## src/rtl/mem_responder.sv

```systemverilog
// mem_responder: shared single-port storage serving one load/store port and
// RPORTS instruction-fetch read ports with a one-cycle access latency.
// The load/store port always has priority. Read ports are arbitrated by fixed
// priority (lowest index wins). When MEM_RR_ARB_EN is defined, read ports are
// arbitrated round-robin instead, with the pointer moving to one past the
// port that was granted.
// Storage is never cleared by reset. Only in-flight and response state is
// cleared.

`ifndef MEM_RPORTS
`define MEM_RPORTS 2
`endif

module mem_responder #(
    parameter int unsigned RPORTS = `MEM_RPORTS,
    parameter int unsigned DEPTH  = 256,
    localparam int unsigned AW    = 8,
    localparam int unsigned DW    = 16
) (
    input  logic                          clk_i,
    input  logic                          arst_ni,
    // instruction-fetch read ports
    input  logic [RPORTS-1:0]             i_mem_r_val,
    input  logic [RPORTS-1:0][AW-1:0]     i_mem_r_addr,
    output logic [RPORTS-1:0]             o_mem_r_rdy,
    output logic [RPORTS-1:0][DW-1:0]     o_mem_r_data,
    // load/store port
    input  logic                          i_mem_rw_val,
    input  logic                          i_mem_rw_wen,
    input  logic [AW-1:0]                 i_mem_rw_addr,
    input  logic [DW-1:0]                 i_mem_rw_wdata,
    output logic                          o_mem_rw_rdy,
    output logic [DW-1:0]                 o_mem_rw_rdata
);

    localparam int unsigned PW = (RPORTS > 1) ? $clog2(RPORTS) : 1;

    // storage and response registers
    logic [DW-1:0]             r_mem [DEPTH];
    logic                      r_alive;
    logic                      r_rw_rdy;
    logic [DW-1:0]             r_rw_rdata;
    logic [RPORTS-1:0]         r_r_rdy;
    logic [RPORTS-1:0][DW-1:0] r_r_data;

    // arbitration and datapath wires
    logic [RPORTS-1:0]         w_r_elig;
    logic                      w_gnt_rw;
    logic                      w_gnt_rd;
    logic [PW-1:0]             w_gnt_idx;
    logic [AW-1:0]             w_addr;
    logic                      w_wr_en;
    logic [DW-1:0]             w_rd_word;

`ifdef MEM_RR_ARB_EN
    logic [PW-1:0]             r_ptr;

    // Returns the read port index that lies ofs positions after ptr, wrapping at RPORTS.
    function automatic logic [PW-1:0] rr_idx(input logic [PW-1:0] ptr, input int ofs);
        int s;
        s = int'(ptr) + ofs;
        if (s >= int'(RPORTS)) begin
            s = s - int'(RPORTS);
        end
        return PW'(s);
    endfunction
`endif

    // Grant one requester per cycle. A port is excluded while its rdy is high.
    // r_alive is cleared asynchronously, so a grant cannot occur in a reset cycle.
    always_comb begin
        w_r_elig  = i_mem_r_val & ~r_r_rdy & {RPORTS{r_alive}};
        w_gnt_rw  = i_mem_rw_val & ~r_rw_rdy & r_alive;
        w_gnt_rd  = 1'b0;
        w_gnt_idx = '0;
        if (!w_gnt_rw) begin
`ifdef MEM_RR_ARB_EN
            for (int k = int'(RPORTS) - 1; k >= 0; k--) begin
                if (w_r_elig[rr_idx(r_ptr, k)]) begin
                    w_gnt_rd  = 1'b1;
                    w_gnt_idx = rr_idx(r_ptr, k);
                end
            end
`else
            for (int i = int'(RPORTS) - 1; i >= 0; i--) begin
                if (w_r_elig[i]) begin
                    w_gnt_rd  = 1'b1;
                    w_gnt_idx = PW'(i);
                end
            end
`endif
        end
    end

    // Select the address of the granted port and perform a single array access.
    always_comb begin
        w_addr    = w_gnt_rw ? i_mem_rw_addr : i_mem_r_addr[w_gnt_idx];
        w_wr_en   = w_gnt_rw & i_mem_rw_wen;
        w_rd_word = r_mem[w_addr];
    end

    // Commit the store at the end of the grant cycle.
    // The array is deliberately not reset.
    always_ff @(posedge clk_i) begin
        if (w_wr_en) begin
            r_mem[w_addr] <= i_mem_rw_wdata;
        end
    end

    // Register the completion pulse and data for the granted port.
    // All other ports are forced to zero.
    always_ff @(posedge clk_i or negedge arst_ni) begin
        if (!arst_ni) begin
            r_alive    <= 1'b0;
            r_rw_rdy   <= 1'b0;
            r_rw_rdata <= '0;
            r_r_rdy    <= '0;
            r_r_data   <= '0;
        end else begin
            r_alive    <= 1'b1;
            r_rw_rdy   <= w_gnt_rw;
            r_rw_rdata <= w_gnt_rw ? (i_mem_rw_wen ? i_mem_rw_wdata : w_rd_word) : '0;
            for (int i = 0; i < int'(RPORTS); i++) begin
                r_r_rdy[i]  <= w_gnt_rd && (w_gnt_idx == PW'(i));
                r_r_data[i] <= (w_gnt_rd && (w_gnt_idx == PW'(i))) ? w_rd_word : '0;
            end
        end
    end

`ifdef MEM_RR_ARB_EN
    // Advance the round-robin pointer to one past the granted read port.
    always_ff @(posedge clk_i or negedge arst_ni) begin
        if (!arst_ni) begin
            r_ptr <= '0;
        end else if (w_gnt_rd) begin
            r_ptr <= (w_gnt_idx == PW'(RPORTS - 1)) ? '0 : PW'(w_gnt_idx + 1'b1);
        end
    end
`endif

    assign o_mem_rw_rdy   = r_rw_rdy;
    assign o_mem_rw_rdata = r_rw_rdata;
    assign o_mem_r_rdy    = r_r_rdy;
    assign o_mem_r_data   = r_r_data;

endmodule

```

## config.mk

```make
export PLATFORM = asap7
export DESIGN_NAME = mem_responder
export DESIGN_NICKNAME = d
export VERILOG_FILES = /design/src/rtl/mem_responder.sv
export SDC_FILE = /design/constraint.sdc
export NUM_CORES = 2
export LEC_CHECK = 0
export ABC_AREA = 0
export BUFFER_PORTS_ARGS = -buffer_cell BUFx2_ASAP7_75t_R
export CAP_MARGIN = 10
export CORE_ASPECT_RATIO = 1.25
export CORE_MARGIN = 2.5
export CORE_UTILIZATION = 30
export CORNER = WC
export DETAILED_ROUTE_END_ITERATION = 8
export PLACE_DENSITY = 0.55
export RECOVER_POWER = 100
export SKIP_LAST_GASP = 1
export SLEW_MARGIN = 30
export SYNTH_ARGS = -nofsm -noshare
export SYNTH_HDL_FRONTEND = slang
export SYNTH_SLANG_ARGS = --single-unit
```

## constraint.sdc

```tcl
# times in ps, capacitances in fF
create_clock -name clk_i -period 1640 [get_ports clk_i]
set_clock_uncertainty 15 [all_clocks]
set_input_delay 328 -clock clk_i [delete_from_list [all_inputs] [get_ports clk_i]]
set_output_delay 328 -clock clk_i [all_outputs]
set_load 0.5 [all_outputs]
```

Word level (Yosys, flattened, before mapping)
Memories as Yosys holds them, arrays and structs flattened.
Cells that the tools add are included.
Operators by class
  $lt $le $gt $ge: 1
  bitwise logic cells: 8
  reductions and logical operators: 2
  multiplexer cells: 14
Operator list (number)
  $mux 16: 4
  $mux 8: 3
  $mux 1: 7
  $and 2x2->2: 2
  $and 1x1->1: 3
  $logic_and 1x1->1: 2
  $lt 1x2->1 const B: 1
  $not 1->1: 2
  $not 2->2: 1
Storage, ports and cells
  word-level logic and storage cells: 32
  memories kept: 1
  memory bits (writable): 4096
  input bits: 46
  register bits after elaboration: 52
  output and inout port bits: 51
Memory list
  r_mem: words 256, width 16, read ports 1, clocked after memory_dff 0, write ports 1, line 39  | logic [DW-1:0] r_mem [DEPTH];

Depth between registers and ports, before layout
An unclocked memory read counts as a cell.
  word-level depth: 12
  gate-level depth with buffers: 16
  mapped depth without buffers: 11

Worst setup path before layout
Ideal clock, no wire load.
  path kind: input port to flip-flop
  from: input i_mem_rw_addr[0]
  to: register r_rw_rdata[14], in the netlist o_mem_rw_rdata[14]
  required time: 1590.9 ps
  library setup time: 34.1 ps
  buffers on the path: 5
  data arrival time: 921.7 ps
  setup slack: 669.2 ps
  stages: 14
  path through: BUFx2 OR3x1 BUFx2 OA31x2 BUFx6f BUFx2 BUFx2 AO21x1 AO21x1 AO33x2 OA33x2 NAND3x1 OA211x2 OA21x2
On the way
  cells in the longest elaborated chain, start to end: 4
Ends and longest elaborated chain
  from (decl): line 30  | input logic [AW-1:0] i_mem_rw_addr,
  $mux 8: line 97  | w_addr = w_gnt_rw ? i_mem_rw_addr : i_mem_r_addr[w_gnt_idx];
  $mem_v2 256x16
  $mux 16 (2 in series): line 122  | r_rw_rdata <= w_gnt_rw ? (i_mem_rw_wen ? i_mem_rw_wdata : w_rd_word) : '0;
  to (signal assigned): line 122
  to (decl): line 42  | logic [DW-1:0] r_rw_rdata;
No other way between the ends.

Final worst setup path
  from: register r_alive
  to: register r_rw_rdata[4], in the netlist o_mem_rw_rdata[4]
On the way
  cells in the longest elaborated chain, start to end: 10
  elaborated cells between the ends (all ways): 11
  those cells by class: 8 x mux; 2 x bitwise; 1 x memory
Ends and longest elaborated chain
  from (decl): line 40  | logic r_alive;
  from (signal assigned): line 114  | r_alive <= 1'b0;
  from (signal assigned): line 120  | r_alive <= 1'b1;
  $and 2x2->2: line 72  | w_r_elig = i_mem_r_val & ~r_r_rdy & {RPORTS{r_alive}};
  $mux 1 (2 in series): line 86  | if (w_r_elig[i]) begin
  $mux 1: line 76  | if (!w_gnt_rw) begin
  $mux 8 (not written as such) (2 in series): line 97
  $mux 8: line 97
  $mem_v2 256x16
  $mux 16: line 122
  $mux 16 (*): line 122
Every way passes the cells marked *; elsewhere a longest branch is shown, timed or not. The select of a mux whose other input is x is not followed.

==> out/summary.txt <==
hold_buf cts - 0
Total Wirelength - 75,700 microns
CTS sink cnt - 4,148
fin nets - 19,400
Crit path required time - 1797 ps
full die area - 10,200 sq um
Slew @ Worst Pin - 370 ps
MaxCap Viol Count - 0
via count - 186,000
initial DRC count - 4,563
Mapped Area - 2780 sq um
Clock transition at path regs - 23 ps
I/O pin count - 97
Pleak - 36,000 nW
dpl hpwl - 47,300 microns
Worst Min Path Start - r_mem[221][8]
setup repair bufs after CTS - 0
chip height - 113 microns
ANT cells - 0
DRT M2 WL - 29,300 microns
WL/cell - 3.62 microns
Yosys reg bits - 4,148
Slowest-stage cell, CP - BUFx2
status - complete, but fails checks
Crit path largest cell delay - 142 ps
Core Region - 9210 sq um
post-layout util - 31.2%
Slew Limit Fails - 47
crit-path most repeated cell - OA211x2
largest net degree at the start of global routing - 94
DR WL M4 - 6330 microns
Psw - 0.00135 W
endpoint class of the critical path - flop
Min Clock Period, post-route - 1437 ps
worst skew pair latency - 202 ps
Final Cell Area - 2870 sq um
first-pass GRT wire length - 107,000 microns
synthesis-to-layout area growth - 3.54%
gr usage total - 8.40%
CP Launch Point - r_alive
Setup CP Type - reg -> reg
Reg2Reg Depth - 13
Setup crit end - o_mem_rw_rdata[4]
Sw Share - 24.4%
1st-pass router iterations - 5
reg2reg start - r_alive
failing checks - max-slew violations
Die X - 91.0 microns
hold depth - 2
Cell Rows - 397
Post-DP Area - 2740 sq um
power share of the clock group - 38.6%
vias in the first global route - 160,000
H-tree level count - 4
Root Buffer - BUFx24
Arr. time, crit path - 1595 ps
crit-path cells - INVx1, NAND2x1, INVx6, OA31x2, NOR2x1, BUFx2, BUFx5, OA211x2, AOI211x1, OA22x2, AND3x1, OA211x2, OA21x2
M3 WL - 38,700 microns
Peak Freq - 696 MHz
residual DRC count - 0
Rel. slew slack - -15.7%
Detail Route Antenna Nets - 0
unrepaired setup endpoints after global routing - no
hold_ws - 81.8 ps
Hold Vio Cnt, Final - 0
worst vdd ir - 0.00128 V
Crit Path Max Fanout - 46
ratio of cells with drive above 1 in the final layout - 22.6%
Longest Clk Path Bufs - 4
Reg2Reg Setup Slack - 203 ps
Post-synth ARST share - 1.25%
Comb power frac - 14.9%
Mapped Cells - 20,300
Synth Area per Inst - 0.137 sq um
HP Class - reg -> reg
Setup Viol. Count Final - 0
Num CTS Buffers - 216
grt ovf - 0
DR vias/cell - 8.92
PostCTS Resize Cnt - 0
Tcrit/Tclk final - 87.7%
Synthesis Warnings - 1
Cell Int Power - 0.00414 W
Flop pwr share - 46.5%
post-synthesis sequential area ratio - 43.7%
prevailing post-synth register cell - DFFHQNx1
synth unique cells - 38
initial core utilization - 30.1%
pwr dens - 1920 nW/um^2
Setup TNS - 0 ps
Setup crit start kind - flop
RePlAce Congestion - 0.576
RR Endpoint - o_mem_rw_rdata[4]
I/O Buffers - 96
CTS tree - done
## state kept, by name, summed over array words and instances (netlist names)
signal          cells
r_mem            4096
o_mem_r_data       32
o_mem_rw_rdata     16
o_mem_r_rdy         2
o_mem_rw_rdy        1
r_alive             1
## cells by family after synthesis
family                 count (synthesis)  synth area share (%)
AOI/OAI and AO/OA                   8744                  33.9
buffers and inverters               2331                  6.31
other                                  1               0.00158
and+or+nand+nor                     5068                  16.0
DFF                                 4148                  43.7
## layout make-up
class	instances	area, sq um
Clock buffer	346	119
Clock inverter	55	5.85
Fill cell	39200	6340
Inverter	68	3.06
Multi-Input combinational cell	13800	1390
Sequential cell	4148	1210
Tap cell	1392	40.6
Tie cell	53	2.32
Timing Repair Buffer	1011	103
## worst max-delay path: cells and delay by family (launching register included)
kind | cells | cell delay, ps
and+or+nand+nor | 3 | 256
buffers and inverters | 4 | 450
AOI/OAI and AO/OA | 6 | 460
DFF | 1 | 139
## metal layers
metal	global-route usage (%)	vias up	part of all wire [%]
M4	1.67	581	8.4
M1	-	68800	-
M7	0	-	0
M6	0	0	0
M2	19.4	108000	39
M5	1.08	0	1.8
M3	18.3	9315	51
## Yosys cell counts, drive strengths merged, types with 192 or more instances
master | instances | area share, %
AO21 | 5412 | 17
AND2 | 621 | 2.0
DFFHQN | 4096 | 43
AO221 | 288 | 1.5
OA31 | 392 | 3.1
AO211 | 192 | 1.6
AOI21 | 512 | 2.2
AND3 | 215 | 0.68
AO33 | 320 | 1.7
OA21 | 1060 | 3.9
BUF | 2263 | 6.2
NOR2 | 3077 | 9.7
NAND2 | 1038 | 3.3
## stage by stage
| stage | std cells | setup slack (ps) | power [W] |
|---|---|---|---|
| floorplan | 20300 | 669 | 0.00329 |
| global placement | 20200 | 223 | 0.00344 |
| detailed placement | 20400 | 231 | 0.00344 |
| CTS | 20800 | 425 | 0.00552 |
| global route | 20900 | 192 | 0.00564 |
| finish | 20900 | 203 | 0.00552 |
## worst min path at each step
stage                                 to
after floorplan           r_mem[105][10]
after global placement     r_mem[237][8]
after detailed placement  r_mem[205][10]
after CTS                 o_mem_r_rdy[1]
after global routing      r_mem[205][12]
final                      r_mem[221][8]
## cells in the final DEF (no fill, tap or decap), drive strengths merged, types with 215 or more instances in the layout
master	instances
AND2	621
AND3	215
AO21	5412
AO221	288
AO33	320
AOI21	512
BUF	1357
DFFHQN	4096
NAND2	1038
NOR2	3077
OA21	1060
OA31	392
## power by group through the flow
stage / Clock, W / Combinational [W] / Sequential (W)
after floorplan: 0 / 0.000656 / 0.00264
after global placement: 0 / 0.000793 / 0.00265
after detailed placement: 0 / 0.000798 / 0.00265
after CTS: 0.00215 / 0.000800 / 0.00257
after global routing: 0.00222 / 0.000854 / 0.00257
final: 0.00213 / 0.000822 / 0.00257
Note: power is estimated with default switching activity, not from simulation.
